File: src/rtl/muldiv_pkg.sv
// Shared types and constants for the iterative RV32M multiply/divide sequencer.
package muldiv_pkg;

  typedef enum logic [1:0] {IDLE, CALC, DONE} state_t;

  localparam logic [2:0] OP_MUL    = 3'b000;
  localparam logic [2:0] OP_MULH   = 3'b001;
  localparam logic [2:0] OP_MULHSU = 3'b010;
  localparam logic [2:0] OP_MULHU  = 3'b011;
  localparam logic [2:0] OP_DIV    = 3'b100;
  localparam logic [2:0] OP_DIVU   = 3'b101;
  localparam logic [2:0] OP_REM    = 3'b110;
  localparam logic [2:0] OP_REMU   = 3'b111;

  // Held at the widest supported width; users slice down to DATA_WIDTH.
  localparam int unsigned       MAX_WIDTH     = 64;
  localparam logic [MAX_WIDTH-1:0] DIV0_QUOTIENT = '1;
  localparam logic [MAX_WIDTH-1:0] MIN_SIGNED    = {1'b1, {(MAX_WIDTH - 1){1'b0}}};

  function automatic logic is_div_op(logic [2:0] op);
    return (op == OP_DIV) || (op == OP_DIVU) || (op == OP_REM) || (op == OP_REMU);
  endfunction

endpackage

File: src/rtl/div_step.sv
// One combinational restoring-division step: shift {rem,quo} left, trial-subtract divisor.
module div_step #(
  parameter int unsigned DATA_WIDTH = 32
) (
  input  logic [DATA_WIDTH:0]   rem_i,
  input  logic [DATA_WIDTH-1:0] quo_i,
  input  logic [DATA_WIDTH-1:0] divisor_i,
  output logic [DATA_WIDTH:0]   rem_o,
  output logic [DATA_WIDTH-1:0] quo_o
);

  logic [DATA_WIDTH+1:0] shifted;
  logic [DATA_WIDTH+1:0] diff;
  logic                  no_borrow;

  // Top bit of the extra-wide difference is the borrow out of the trial subtract.
  assign shifted   = {rem_i, quo_i[DATA_WIDTH-1]};
  assign diff      = shifted - {2'b00, divisor_i};
  assign no_borrow = ~diff[DATA_WIDTH+1];

  assign rem_o = no_borrow ? diff[DATA_WIDTH:0] : shifted[DATA_WIDTH:0];
  assign quo_o = {quo_i[DATA_WIDTH-2:0], no_borrow};

endmodule

File: src/rtl/muldiv_sequencer.sv
// Iterative radix-2 RV32M divider beside the ALU; stalls the pipe until the result is ready.
// Define MULDIV_MUL_EN to add the shift-add multiplier for funct3 000-011.
module muldiv_sequencer
  import muldiv_pkg::*;
#(
  parameter int unsigned DATA_WIDTH = 32
) (
  input  logic                  clk_i,
  input  logic                  rst_ni,
  input  logic                  start_i,
  input  logic [2:0]            op_i,
  input  logic [DATA_WIDTH-1:0] srcA_i,
  input  logic [DATA_WIDTH-1:0] srcB_i,
  input  logic                  flush_i,
  output logic                  stall_o,
  output logic                  busy_o,
  output logic                  done_o,
  output logic [DATA_WIDTH-1:0] result_o
);

  localparam int unsigned CntW = $clog2(DATA_WIDTH) + 1;
  localparam logic [DATA_WIDTH-1:0] AllOnes = DIV0_QUOTIENT[DATA_WIDTH-1:0];
  localparam logic [DATA_WIDTH-1:0] MinNeg  = MIN_SIGNED[MAX_WIDTH-1 -: DATA_WIDTH];

  state_t                state_q;
  logic [CntW-1:0]       cnt_q;
  logic [2:0]            op_q;
  logic [DATA_WIDTH:0]   rem_q;
  logic [DATA_WIDTH-1:0] quo_q;
  logic [DATA_WIDTH-1:0] dsr_q;
  logic                  neg_quo_q;
  logic                  neg_rem_q;

  // Operand decode for the accepting cycle.
  logic                  a_signed, b_signed, a_neg, b_neg;
  logic [DATA_WIDTH-1:0] a_mag, b_mag;
  logic                  div_op, div_zero, div_ovf, fast_done;

  assign a_signed = (op_i == OP_DIV) || (op_i == OP_REM) || (op_i == OP_MULH) ||
                    (op_i == OP_MULHSU);
  assign b_signed = (op_i == OP_DIV) || (op_i == OP_REM) || (op_i == OP_MULH);
  assign a_neg    = a_signed & srcA_i[DATA_WIDTH-1];
  assign b_neg    = b_signed & srcB_i[DATA_WIDTH-1];
  assign a_mag    = a_neg ? -srcA_i : srcA_i;
  assign b_mag    = b_neg ? -srcB_i : srcB_i;
  assign div_op   = is_div_op(op_i);
  assign div_zero = div_op & (srcB_i == '0);
  assign div_ovf  = div_op & ~op_i[0] & (srcA_i == MinNeg) & (srcB_i == AllOnes);

`ifdef MULDIV_MUL_EN
  assign fast_done = div_zero | div_ovf;
`else
  assign fast_done = div_zero | div_ovf | ~div_op;
`endif

  // Per-cycle datapath step.
  logic [DATA_WIDTH:0]   div_rem, step_rem;
  logic [DATA_WIDTH-1:0] div_quo, step_quo;

  div_step #(
    .DATA_WIDTH (DATA_WIDTH)
  ) u_div_step (
    .rem_i     (rem_q),
    .quo_i     (quo_q),
    .divisor_i (dsr_q),
    .rem_o     (div_rem),
    .quo_o     (div_quo)
  );

`ifdef MULDIV_MUL_EN
  // Shift-add: high half lives in rem_q, multiplier drains out of quo_q's LSB.
  logic [DATA_WIDTH:0] mul_sum;
  assign mul_sum  = {1'b0, rem_q[DATA_WIDTH-1:0]} + (quo_q[0] ? {1'b0, dsr_q} : '0);
  assign step_rem = is_div_op(op_q) ? div_rem : {1'b0, mul_sum[DATA_WIDTH:1]};
  assign step_quo = is_div_op(op_q) ? div_quo : {mul_sum[0], quo_q[DATA_WIDTH-1:1]};
`else
  assign step_rem = div_rem;
  assign step_quo = div_quo;
`endif

  always_ff @(posedge clk_i or negedge rst_ni) begin
    if (!rst_ni) begin
      state_q   <= IDLE;
      cnt_q     <= '0;
      op_q      <= '0;
      rem_q     <= '0;
      quo_q     <= '0;
      dsr_q     <= '0;
      neg_quo_q <= 1'b0;
      neg_rem_q <= 1'b0;
    end else if (flush_i) begin
      state_q <= IDLE;
      cnt_q   <= '0;
    end else begin
      unique case (state_q)
        IDLE: begin
          if (start_i) begin
            op_q <= op_i;
            if (fast_done) begin
              state_q   <= DONE;
              neg_quo_q <= 1'b0;
              neg_rem_q <= 1'b0;
              dsr_q     <= '0;
              quo_q     <= div_zero ? AllOnes : (div_ovf ? MinNeg : '0);
              rem_q     <= div_zero ? {1'b0, srcA_i} : '0;
            end else begin
              state_q   <= CALC;
              cnt_q     <= CntW'(DATA_WIDTH);
              neg_quo_q <= a_neg ^ b_neg;
              neg_rem_q <= a_neg;
              rem_q     <= '0;
              quo_q     <= div_op ? a_mag : b_mag;
              dsr_q     <= div_op ? b_mag : a_mag;
            end
          end
        end
        CALC: begin
          rem_q <= step_rem;
          quo_q <= step_quo;
          cnt_q <= cnt_q - CntW'(1);
          if (cnt_q == CntW'(1)) state_q <= DONE;
        end
        DONE:    state_q <= IDLE;
        default: state_q <= IDLE;
      endcase
    end
  end

  // Sign fix-up on the latched magnitudes, only observed in DONE.
  logic [DATA_WIDTH-1:0] quo_fix, rem_fix;
  assign quo_fix = neg_quo_q ? -quo_q : quo_q;
  assign rem_fix = neg_rem_q ? -rem_q[DATA_WIDTH-1:0] : rem_q[DATA_WIDTH-1:0];

`ifdef MULDIV_MUL_EN
  logic [2*DATA_WIDTH-1:0] prod, prod_fix;
  assign prod     = {rem_q[DATA_WIDTH-1:0], quo_q};
  assign prod_fix = neg_quo_q ? -prod : prod;
`endif

  always_comb begin
    result_o = '0;
    if (state_q == DONE) begin
      unique case (op_q)
        OP_DIV, OP_DIVU: result_o = quo_fix;
        OP_REM, OP_REMU: result_o = rem_fix;
`ifdef MULDIV_MUL_EN
        OP_MUL:                       result_o = prod_fix[DATA_WIDTH-1:0];
        OP_MULH, OP_MULHSU, OP_MULHU: result_o = prod_fix[2*DATA_WIDTH-1:DATA_WIDTH];
`else
        OP_MUL, OP_MULH, OP_MULHSU, OP_MULHU: result_o = '0;
`endif
        default: result_o = '0;
      endcase
    end
  end

  assign busy_o  = (state_q != IDLE);
  assign done_o  = (state_q == DONE);
  assign stall_o = rst_ni & start_i & (state_q != DONE) & ~flush_i;

endmodule

File: config.mk
export PLATFORM = asap7
export DESIGN_NAME = muldiv_sequencer
export DESIGN_NICKNAME = d
export VERILOG_FILES = /design/src/rtl/muldiv_pkg.sv /design/src/rtl/div_step.sv /design/src/rtl/muldiv_sequencer.sv
export SDC_FILE = /design/constraint.sdc
export NUM_CORES = 1
export LEC_CHECK = 0
export BUFFER_PORTS_ARGS = -buffer_cell BUFx2_ASAP7_75t_R
export CORE_MARGIN = 0.75
export CORE_UTILIZATION = 55
export CORNER = BC
export CTS_BUF_LIST = BUFx4_ASAP7_75t_R BUFx8_ASAP7_75t_R BUFx16f_ASAP7_75t_R
export DETAILED_ROUTE_END_ITERATION = 6
export GPL_ROUTABILITY_DRIVEN = 0
export PLACE_DENSITY = 0.76
export SYNTH_ARGS = -nofsm -noshare
export SYNTH_HDL_FRONTEND = slang
export SYNTH_HIERARCHICAL = 1
export SYNTH_MINIMUM_KEEP_SIZE = 0
export SYNTH_SLANG_ARGS = --single-unit
File: constraint.sdc
# times in ps, capacitances in fF
create_clock -name clk_i -period 1034 [get_ports clk_i]
set_clock_uncertainty 15 [all_clocks]
set_input_delay 258.5 -clock clk_i [delete_from_list [all_inputs] [get_ports clk_i]]
set_output_delay 258.5 -clock clk_i [all_outputs]
set_load 0.5 [all_outputs]
After elaboration in Yosys (flattened, before gate mapping):

Index checks and enable logic that the tools add are counted.

* word-level logic and storage cells: 102
* memory bits (read-only): 0
* flip-flop bits (word level): 110
* bits in writable memories: 0
* memories: 0
* bits in latches: 0

* eq/ne operators: 23
* $mul: 0
* div/mod/pow operators: 0
* $add $sub $neg: 6
* shift operators: 0
* reductions and logical operators: 19
* bitwise gates (word level): 16
* $lt $le $gt $ge: 0
* multiplexer cells: 30

Operator list (number)
* 2-to-1 mux 32 bit: 14
* negation 32 bit: 4
* one-hot mux 32 bit (3 select lines): 1
* 2-to-1 mux 33 bit: 2
* one-hot mux 33 bit (2 select lines): 1
* == test 32 bit (second input constant): 2
* one-hot mux 32 bit (2 select lines): 1
* subtractor 34 x 32 -> 34 bit: 1
* zero test 32 bit: 1
* == test 3 bit (second input constant): 8
* 2-to-1 mux 6 bit: 3
* one-hot mux 6 bit (2 select lines): 1
* bitwise AND 1 bit: 9
* == test 3 x 2 -> 1 bit (second input constant): 3
* != test 3 bit (second input constant): 3
* AND reduction 3 bit: 3
* 2-to-1 mux 2 bit: 4
* == test 3 x 1 -> 1 bit (second input constant): 2
* == test 6 x 1 -> 1 bit (second input constant): 1
* logical OR 1 bit: 6
* subtractor 6 x 1 -> 6 bit (second input constant): 1
* != test 2 bit (second input constant): 2
* inverter 1 bit: 4
* one-hot mux 2 bit (2 select lines): 1
* other kinds (12): 16

Depth between registers and ports, before layout:

Gate-level depths: netlist of the first run.

* depth in word-level cells: 13
* depth in mapped cells: 15
* depth with buffers taken out: 14

Modules after synthesis:

Netlist of the first run, hierarchy kept.

By module, submodules not included
* muldiv_sequencer: cells each 1058, times used 1, area an instance 138.175 sq um, sequential area each 41.320 sq um
* div_step: cells each 501, times used 1, area an instance 55.171 sq um, sequential area each 0.000 sq um

Worst setup path before layout of the first run:

Ideal clock, no wire load.

* path type: input port to output port
* start point: in flush_i
* end point: out stall_o
* setup slack: 436.7 ps
* buffers on the path: 1
* cell stages on the path: 3
* arrival: 323.8 ps
* cell sequence: BUFx2 -> INVx1 -> AND4x1

* word-level cells in the longest chain between the ends: 2

Ends and longest elaborated chain
* from (decl): RTL line muldiv_sequencer.sv:14 `input logic flush_i,`
* inverter 1 bit (no source line)
* bitwise AND 1 bit: RTL line muldiv_sequencer.sv:159 `assign stall_o = rst_ni & start_i & (state_q != DONE) & ~flush_i;`
* to (decl): RTL line muldiv_sequencer.sv:15 `output logic stall_o,`

No other way between the ends.

Worst setup path after layout of the first run:

* start point: in rst_ni
* end point: out stall_o

* word-level cells in the longest chain between the ends: 3

Ends and longest elaborated chain
* from (decl): RTL line muldiv_sequencer.sv:9 `input logic rst_ni,`
* bitwise AND 1 bit (3 in series): RTL line muldiv_sequencer.sv:159

No other way between the ends.

==> results.json, run 1 <==
{
  "status": "finished clean",
  "clk_latency_ps": 55,
  "rrSetupSlack_ps": 575,
  "fillers": 1913,
  "ys_types": 51,
  "startpoint_type": "input port",
  "swShare_pct": 42.6,
  "area_growth_pct": 4.65,
  "grt_usage_pct": 12.9,
  "drt_iter0_markers": 510,
  "syn_inst": 1559,
  "yosys.area_share.simple_pct": 22.6,
  "grt_pass1_vias": 13300,
  "floorplan.initialDensity_pct": 55.4,
  "fp.dieW_um": 20.2,
  "die_h_um": 20.2,
  "clock-sinks": 109,
  "overflow": 0,
  "setup_slack_ps": 379,
  "synth-seq-area-share_pct": 21.4,
  "maxCapViolCount": 0,
  "portBuffers": 105,
  "timing.final.max_slew_violations": 0,
  "vias_per_cell": 8.36,
  "power_frac_seq_pct": 19.7,
  "grt_start_max_net_pins": 69,
  "max_stage_delay_ps": 40,
  "synth_compound_area_share_pct": 29.7,
  "die-area_um2": 410,
  "p_leak_nw": 119,
  "p_comb_share_pct": 73.1,
  "cts_buffer_depth": 2,
  "slew_headroom_pct": 23.7,
  "critPathArrivalTime_ps": 381,
  "finalCriticalPeriod_ps": 655,
  "synth_xor_area_share_pct": 15.9,
  "grt_pass1_wl_um": 6800,
  "root_buffer": "BUFx4",
  "timing.fmax_ghz": 1.53,
  "synthTopCellsByArea": "DFFASRHQNx1 21%, XNOR2x2 11%, OA21x2 8.2%",
  "post_cts_resized": 0,
  "critPathRequiredTime_ps": 761,
  "tightestPinTransition_ps": 244,
  "p_int_mw": 0.711,
  "wire_per_inst_um": 2.46,
  "critical_path.max_fanout": 48,
  "p_per_area_nw_per_um2": 6120,
  "fin_nets": 1733,
  "end_kind": "output port",
  "antenna_left": 0,
  "cts_hold_buf": 0,
  "dr_wl_m3_um": 2220,
  "yosysTopAreaCellShare_pct": 21.4,
  "yosys_most_used_dff": "DFFASRHQNx1",
  "cts_buffers": 9,
  "dr.pass1.iters": 4,
  "via_count": 15100,
  "yosys.area.top_type": "DFFASRHQNx1",
  "fin_util_pct": 58.0,
  "drt-m2-wl_um": 1610,
  "slowest_stage": "BUFx3",
  "h-tree-depth": 3,
  "drc": 0,
  "antenna_cells": 0,
  "finalSetupTns_ps": 0,
  "synth_comb_area_leader": "compound AO/OA/AOI/OAI gates",
  "ys_warn_count": 33,
  "clockPowerShare_pct": 7.2,
  "timing.final.crit_share_pct": 63.3,
  "path_class": "input port to output port",
  "synthArstFlopShare_pct": 100,
  "synth_area_per_cell_um2": 0.124,
  "whs_ps": 24.0,
  "ir_drop_v": 0.00154,
  "drive_above_1_share_pct": 39.1,
  "synth_common_cells": "161 x INVx1, 156 x OA21x2, 136 x XNOR2x2",
  "core_um2": 349,
  "wl_m4_um": 510,
  "finalSetupViolations": 0,
  "place_ws_ps": 384,
  "num_io_pins": 106,
  "switchingPower_mw": 0.528,
  "rsz0062_at_grt": "no",
  "dp_hpwl_um": 3540,
  "cts_tree": "built",
  "cts_setup_buffers": 0,
  "ys_ff_latch": 109,
  "synth_most_common_cell": "INVx1",
  "cp_cell_sequence": "BUFx2 > BUFx3 > AND4x1 > BUFx2",
  "min_path_type": "flop to flop",
  "netlist_area_um2": 193,
  "synthAdderAreaFrac_pct": 1.40,
  "final-hold-violation-count": 0,
  "path_common_cell": "BUFx2",
  "cts.clk_slew.worst_paths_ps": 25,
  "rows": 69,
  "wirelength_um": 4440
}
-- cells in the final DEF, fill, tap and decap left out, types with 7 or more instances in the layout --
master / instances
INVx1: 161
OA21x2: 156
XNOR2x2: 136
AO21x1: 117
DFFASRHQNx1: 109
TIEHIx1: 109
BUFx2: 105
AND2x2: 96
AND3x1: 84
OR3x1: 78
AND4x1: 43
AO221x1: 40
OR4x1: 38
NAND2x1: 37
OR2x2: 27
XNOR2x1: 27
XOR2x2: 26
OAI21x1: 25
OAI22x1: 25
NOR2x1: 23
AO32x1: 23
MAJx2: 19
AO31x2: 18
OA211x2: 18
AND5x1: 17
AOI21x1: 16
AO22x1: 12
OA31x2: 9
BUFx4: 9
NAND3x1: 8
AOI211x1: 7
-- cells by family (layout without fill, tap and decap cells) --
logic type               after synthesis  after routing
XOR/XNOR                             189            189
AO/OA/AOI/OAI                        485            485
AND/OR/NAND/NOR                      465            465
buffers and inverters                290            289
adder cells (fa/ha/maj)               20             20
flip-flops                           109            109
other                                  1            109
-- worst paths after layout --
kind,cells past startpoint,from,end
max in group asynchronous,3,rst_ni,dsr_q[27]$_DFFE_PN0P_
hold reg to reg,1,dsr_q[25]$_DFFE_PN0P_,dsr_q[25]$_DFFE_PN0P_
setup reg to reg,13,rem_q[3]$_DFFE_PN0P_,rem_q[31]$_DFFE_PN0P_
min in group asynchronous,2,rst_ni,quo_q[1]$_DFFE_PN0P_
hold / removal,1,dsr_q[25]$_DFFE_PN0P_,dsr_q[25]$_DFFE_PN0P_
setup / recovery,4,rst_ni,stall_o
-- final cells by class --
cell class / instances / area (µm²) / area share, %
multi-input cells: 1159 / 135 / 66.5
clock buffers: 9 / 0.919 / 0.454
tie cells: 109 / 4.77 / 2.36
clock inverters: 7 / 1.31 / 0.649
inverters: 162 / 7.10 / 3.51
well taps: 138 / 4.02 / 1.99
flip-flops and latches: 109 / 41.3 / 20.4
repair buffers: 111 / 8.33 / 4.11
-- state kept, by name, indices dropped and copies added (netlist names) --
register   count
cnt_q          6
dsr_q         32
neg_quo_q      1
neg_rem_q      1
op_q           2
quo_q         32
rem_q         33
state_q        2
-- metrics by stage --
stage / cell area, µm² / cells / power (mW)
2_1_floorplan: 198 / 1667 / 1.07
3_3_place_gp: 200 / 1787 / 1.14
3_5_place_dp: 200 / 1788 / 1.14
4_1_cts: 202 / 1804 / 1.23
5_1_grt: 202 / 1804 / 1.28
6_report: 202 / 1804 / 1.24
-- power groups by stage --
stage	Combinational (mW)	Clock (mW)	Sequential, mW
global route	0.937	0.0932	0.248
floorplan	0.840	0	0.232
global placement	0.889	0	0.247
detailed placement	0.896	0	0.248
finish	0.905	0.0890	0.244
CTS	0.898	0.0894	0.244
-- worst max-delay path: cells and delay by family --
| kind | cells | cell delay [ps] |
|---|---|---|
| buf+inv | 3 | 63 |
| simple gates | 1 | 32 |
-- metal layers --
metal | up-vias | global-route usage, % | share of wire [%]
M1 | 5610 | - | -
M2 | 8237 | 31.1 | 36
M3 | 1138 | 27.0 | 50
M4 | 105 | 1.87 | 11
M5 | 0 | 2.43 | 2.3
M6 | 0 | 0 | 0
M7 | - | 0 | 0
No activity file was read; power rests on OpenSTA's default activity.
==> run 2: changes to the inputs <==
--- a/config.mk
+++ b/config.mk
@@ -12,7 +12,7 @@
 export CTS_BUF_LIST = BUFx4_ASAP7_75t_R BUFx8_ASAP7_75t_R BUFx16f_ASAP7_75t_R
 export DETAILED_ROUTE_END_ITERATION = 6
 export GPL_ROUTABILITY_DRIVEN = 0
-export PLACE_DENSITY = 0.76
+export PLACE_DENSITY = 0.78
 export SYNTH_ARGS = -nofsm -noshare
 export SYNTH_HDL_FRONTEND = slang
 export SYNTH_HIERARCHICAL = 1
==> constraint.sdc (replaced) <==
# times in ps, capacitances in fF
create_clock -name clk_i -period 552 [get_ports clk_i]
set_clock_uncertainty 15 [all_clocks]
set_input_delay 138 -clock clk_i [delete_from_list [all_inputs] [get_ports clk_i]]
set_output_delay 138 -clock clk_i [all_outputs]
set_load 0.5 [all_outputs]
==> run 2 against run 1 <==
Net effect:
- worst hold slack improved by 0.14 ps
- cell area increased by 0.35%
- via count increased by 0.26%
==> results.json, run 2 (synthesis results as in run 1) <==
{
  "finalSetupTns_ps": 0,
  "die-area_um2": 410,
  "wire_per_inst_um": 2.50,
  "slew_headroom_pct": 50.7,
  "setup_slack_ps": 68.5,
  "overflow": 0,
  "fin_util_pct": 58.2,
  "layout_commonest_cell": "INVx1",
  "critPathArrivalTime_ps": 330,
  "r2r-end": "rem_q[26]$_DFFE_PN0P_",
  "final_cell_mix": "161 x INVx1, 156 x OA21x2, 136 x XNOR2x2, 117 x AO21x1",
  "tightestPinTransition_ps": 158,
  "min_path_type": "flop to flop",
  "antenna_left": 0,
  "fillers": 1933,
  "h-tree-depth": 3,
  "post-place-cells": 1795,
  "path_delay_family": "simple AND/OR/NAND/NOR gates",
  "cts_setup_buffers": 0,
  "die_h_um": 20.2,
  "wirelength_um": 4520,
  "clock-sinks": 109,
  "grt_start_max_net_pins": 53,
  "rsz0062_at_grt": "no",
  "switchingPower_mw": 0.996,
  "cts_buffer_depth": 2,
  "portBuffers": 105,
  "largest_register_ffs": 33,
  "slowest_stage": "DFFASRHQNx1",
  "timing.fmax_ghz": 2.07,
  "timing.final.max_slew_violations": 0,
  "finalCriticalPeriod_ps": 483,
  "drive_above_1_share_pct": 39.3,
  "dp_hpwl_um": 3670,
  "max_stage_delay_ps": 58,
  "post_cts_resized": 0,
  "finalSetupViolations": 0,
  "timing.final.crit_share_pct": 87.6,
  "num_io_pins": 106,
  "core_um2": 349,
  "rrSetupSlack_ps": 113,
  "vias_per_cell": 8.35,
  "critical_path_depth": 7,
  "crit_start": "rem_q[3]$_DFFE_PN0P_",
  "maxCapViolCount": 0,
  "fin_nets": 1740,
  "critPathRequiredTime_ps": 399,
  "cts_buffers": 9,
  "drt_iter0_markers": 468,
  "grt_pass1_wl_um": 6960,
  "cts.clk_slew.worst_paths_ps": 27,
  "antenna_cells": 0,
  "critical_path.max_fanout": 12,
  "root_buffer": "BUFx4",
  "cts_tree": "built",
  "reg.largest.list": "rem_q x33, dsr_q x32, quo_q x32",
  "reg2reg_from": "rem_q[3]$_DFFE_PN0P_",
  "cp_cell_sequence": "AND5x2 > AND4x1 > AND4x1 > AO31x2 > XNOR2x2 > AO32x1 > BUFx2",
  "clk_latency_ps": 55,
  "grt_usage_pct": 13.2,
  "dr.pass1.iters": 4,
  "crit_path_end": "result_o[26]",
  "status": "finished clean",
  "end_kind": "output port",
  "startpoint_type": "flop",
  "floorplan.initialDensity_pct": 55.4,
  "path_common_cell": "AND4x1",
  "regMostFlops": "rem_q",
  "instances_no_fill": 1811,
  "final-hold-violation-count": 0,
  "p_leak_nw": 120,
  "place_ws_ps": 122,
  "cts_hold_buf": 0,
  "rows": 69,
  "p_per_area_nw_per_um2": 11400,
  "p_comb_share_pct": 73.1,
  "path_buf_inv": 1,
  "power_frac_seq_pct": 19.5,
  "swShare_pct": 42.9,
  "via_count": 15100,
  "grt_pass1_vias": 13600,
  "ir_drop_v": 0.00276,
  "area_growth_pct": 5.01,
  "power_mw": 2.32,
  "fp.dieW_um": 20.2,
  "reg2regPathDepth": 12,
  "path_class": "flop to output port",
  "p_int_mw": 1.32,
  "drc": 0,
  "clockPowerShare_pct": 7.4
}
==> run 2: changes by cell type in the layout (fill, tap and decap cells not counted), sizes merged <==
cell,delta
BUF,+7
==> run 2: final cells by class <==
type                            instances  area (µm²)  share of cell area [%]
Multi-Input combinational cell       1159         135                    66.3
Sequential cell                       109        41.3                    20.4
Clock inverter                          7        1.40                   0.689
Tie cell                              109        4.77                    2.35
Clock buffer                            9       0.919                   0.452
Timing Repair Buffer                  118        8.94                    4.40
Inverter                              162        7.10                    3.50
Tap cell                              138        4.02                    1.98
==> run 2: worst min path at each step <==
stage,from,end,slack (ps),depth (start not counted)
finish,dsr_q[5]$_DFFE_PN0P_,dsr_q[5]$_DFFE_PN0P_,24,1
global route,dsr_q[11]$_DFFE_PN0P_,dsr_q[11]$_DFFE_PN0P_,25,1
CTS,dsr_q[15]$_DFFE_PN0P_,dsr_q[15]$_DFFE_PN0P_,24,1
detailed placement,dsr_q[15]$_DFFE_PN0P_,dsr_q[15]$_DFFE_PN0P_,24,1
global placement,dsr_q[20]$_DFFE_PN0P_,dsr_q[20]$_DFFE_PN0P_,23,1
floorplan,dsr_q[15]$_DFFE_PN0P_,dsr_q[15]$_DFFE_PN0P_,22,1
==> run 2: metrics by stage <==
stage               cell area (µm²)  hold WS, ps
finish                          203         24.1
global route                    203         24.9
CTS                             203         24.2
detailed placement              201         23.8
global placement                200         23.4
floorplan                       198         22.3
==> run 2: power groups by stage <==
stage	Combinational [mW]	Clock, mW	Sequential [mW]
2_1_floorplan	1.57	0	0.435
3_3_place_gp	1.67	0	0.458
3_5_place_dp	1.68	0	0.460
4_1_cts	1.68	0.172	0.452
5_1_grt	1.75	0.181	0.460
6_report	1.70	0.172	0.453
==> run 2: per-layer routing <==
layer / vias up / wire (µm) / GRT usage, % / share of wire [%]
M7: - / 0 / 0 / 0
M6: 0 / 5 / 0 / 0.11
M5: 2 / 130 / 2.99 / 2.9
M4: 131 / 557 / 2.08 / 12
M3: 1167 / 2290 / 28.2 / 51
M2: 8203 / 1540 / 30.9 / 34
M1: 5626 / - / - / -
==> run 3: changes to the inputs <==
--- a/config.mk
+++ b/config.mk
@@ -5,6 +5,7 @@
 export SDC_FILE = /design/constraint.sdc
 export NUM_CORES = 1
 export LEC_CHECK = 0
+export ABC_AREA = 1
 export BUFFER_PORTS_ARGS = -buffer_cell BUFx2_ASAP7_75t_R
 export CORE_MARGIN = 0.75
 export CORE_UTILIZATION = 55
@@ -12,6 +13,7 @@
 export CTS_BUF_LIST = BUFx4_ASAP7_75t_R BUFx8_ASAP7_75t_R BUFx16f_ASAP7_75t_R
 export DETAILED_ROUTE_END_ITERATION = 6
 export GPL_ROUTABILITY_DRIVEN = 0
+export GPL_TIMING_DRIVEN = 0
 export PLACE_DENSITY = 0.78
 export SYNTH_ARGS = -nofsm -noshare
 export SYNTH_HDL_FRONTEND = slang
==> run 3 against run 2 <==
Net effect:
- final cell count grew 29%
- critical path depth grew 4
- non-clock buffer count grew 103
- core utilization grew 2.5 points
- sequential power shrank 13%
- power shrank 5.3%
- largest cell class unchanged
==> results.json, run 3 <==
{
  "power_mw": 2.20,
  "syn_inst": 1953,
  "r2r-end": "rem_q[0]$_DFFE_PN0P_",
  "synthTopCellsByArea": "DFFASRHQNx1 19%, OAI21x1 14%, NAND2x1 10%",
  "netlist_area_um2": 219,
  "timing.final.crit_share_pct": 83.2,
  "fin_nets": 2250,
  "cp_cell_sequence": "INVx2 > NOR2x1 > NAND2x1 > INVx1 > NAND2x1 > OAI21x1 > NAND3x1 > AOI21x1 > OAI21x1 > AOI21x1 > BUFx2",
  "rsz0062_at_grt": "no",
  "num_io_pins": 106,
  "dr.pass1.iters": 6,
  "drt_iter0_markers": 472,
  "regMostFlops": "rem_q",
  "largest_register_ffs": 33,
  "finalSetupTns_ps": 0,
  "path_delay_family": "simple AND/OR/NAND/NOR gates",
  "fillers": 2149,
  "root_buffer": "BUFx4",
  "synth_most_common_cell": "INVx1",
  "cts_tree": "built",
  "area_growth_pct": 8.78,
  "regArea_um2": 41.3,
  "synthArstFlopShare_pct": 100,
  "yosys.area.top_type": "DFFASRHQNx1",
  "critPathArrivalTime_ps": 306,
  "status": "finished clean",
  "startpoint_type": "flop",
  "min_path_type": "flop to flop",
  "tightestPinTransition_ps": 108,
  "synth-seq-area-share_pct": 18.9,
  "rows": 73,
  "clock-sinks": 109,
  "drive_above_1_share_pct": 25.0,
  "finalCriticalPeriod_ps": 459,
  "wire_per_inst_um": 2.32,
  "grt_usage_pct": 14.3,
  "p_leak_nw": 134,
  "die-area_um2": 460,
  "vias_per_cell": 7.57,
  "drc": 0,
  "max_stage_delay_ps": 54,
  "antenna_cells": 0,
  "h-tree-depth": 3,
  "whs_ps": 25.0,
  "grt_start_max_net_pins": 41,
  "wirelength_um": 5400,
  "grt_pass1_vias": 16000,
  "min_delay_path_depth": 1,
  "cts_buffers": 9,
  "cts_buffer_depth": 2,
  "cts_hold_buf": 0,
  "maxCapViolCount": 0,
  "grt_pass1_wl_um": 8240,
  "fp.dieW_um": 21.5,
  "yosysTopAreaCellShare_pct": 18.9,
  "cts.clk_slew.worst_paths_ps": 27,
  "p_per_area_nw_per_um2": 9220,
  "path_buf_inv": 3,
  "reg2reg_from": "rem_q[18]$_DFFE_PN0P_",
  "rrSetupSlack_ps": 170,
  "layout_commonest_cell": "INVx1",
  "final_cell_mix": "291 x INVx1, 261 x OAI21x1, 255 x NAND2x1, 194 x BUFx2, 175 x NOR2x1",
  "finalSetupViolations": 0,
  "ir_drop_v": 0.00333,
  "die_h_um": 21.5,
  "ys_warn_count": 33,
  "critical_path.max_fanout": 7,
  "timing.fmax_ghz": 2.18,
  "multi_input_comb_area_um2": 153,
  "whs_endpoint": "dsr_q[26]$_DFFE_PN0P_",
  "path_class": "flop to output port",
  "floorplan.initialDensity_pct": 55.7,
  "hold_start": "dsr_q[26]$_DFFE_PN0P_",
  "synth_common_cells": "291 x INVx1, 261 x OAI21x1, 255 x NAND2x1",
  "cts_setup_buffers": 0,
  "reg2regPathDepth": 14,
  "clk_latency_ps": 56,
  "final-hold-violation-count": 0,
  "ys_types": 43,
  "via_count": 17600,
  "timing.final.max_slew_violations": 0,
  "overflow": 0,
  "end_kind": "output port",
  "ys_ff_latch": 109,
  "synth_area_per_cell_um2": 0.112,
  "core_um2": 393,
  "slowest_stage": "DFFASRHQNx1",
  "post_cts_resized": 0,
  "dp_hpwl_um": 4620,
  "critPathRequiredTime_ps": 399,
  "reg.largest.list": "rem_q x33, dsr_q x32, quo_q x32",
  "yosys_most_used_dff": "DFFASRHQNx1",
  "antenna_left": 0,
  "slew_headroom_pct": 66.2,
  "portBuffers": 104
}
run 3: changes by cell type after synthesis, sizes merged, moves of 119 or more:
cell,change
OAI21,+236
NOR2,+170
XNOR2,-119
AOI21,+151
INV,+142
NAND2,+231
run 3: cells by family after synthesis:
group                      Yosys count  synth area share [%]
and+or+nand+nor                    680                  29.1
AOI/OAI and AO/OA                  629                  32.3
buffers and inverters              419                  11.2
xor gates and xnor gates           113                  8.29
DFF                                109                  18.9
adders and majority gates            2                 0.153
other                                1                0.0200
run 3: worst max path at each step:
stage                              start      endpoint  slack, ps  cells after the start
floorplan           rem_q[2]$_DFFE_PN0P_  result_o[17]        201                     10
global placement                  rst_ni       stall_o         42                      3
detailed placement                rst_ni       stall_o        145                      4
CTS                 rem_q[2]$_DFFE_PN0P_  result_o[17]         96                     11
global route        rem_q[2]$_DFFE_PN0P_  result_o[17]         80                     11
finish              rem_q[2]$_DFFE_PN0P_  result_o[17]         93                     11
run 3: metrics by stage:
stage | setup slack (ps) | util [%] | cells | area (µm²)
floorplan | 201 | - | 2061 | 224
global placement | 42.3 | 60.0 | 2311 | 236
detailed placement | 145 | 60.1 | 2313 | 236
CTS | 95.7 | 60.6 | 2329 | 238
global route | 80.2 | 60.6 | 2329 | 238
finish | 92.9 | 60.6 | 2329 | 238
run 3: layout make-up:
class / count / share of cell area, %
multi-input combinational: 1424 / 64.3
buffer: 115 / 4.62
inverter: 304 / 5.67
clock buffer: 9 / 0.386
sequential: 109 / 17.3
timing repair buffer: 106 / 3.46
tap: 146 / 1.79
tie: 109 / 2.00
clock inverter: 7 / 0.459
run 3: metal layers:
metal | wire length [µm] | GRT usage [%] | part of all wire, % | vias up
M4 | 642 | 2.98 | 12 | 116
M5 | 124 | 2.93 | 2.3 | 2
M2 | 1940 | 34.1 | 36 | 9630
M7 | 0 | 0 | 0 | -
M3 | 2690 | 29.3 | 50 | 1245
M1 | - | - | - | 6635
M6 | 2 | 0 | 0.037 | 0
run 3: report_power, final:
group	internal (mW)	switching [mW]
Sequential	0.323	0.0705
Combinational	0.672	0.964
Clock	0.0494	0.117
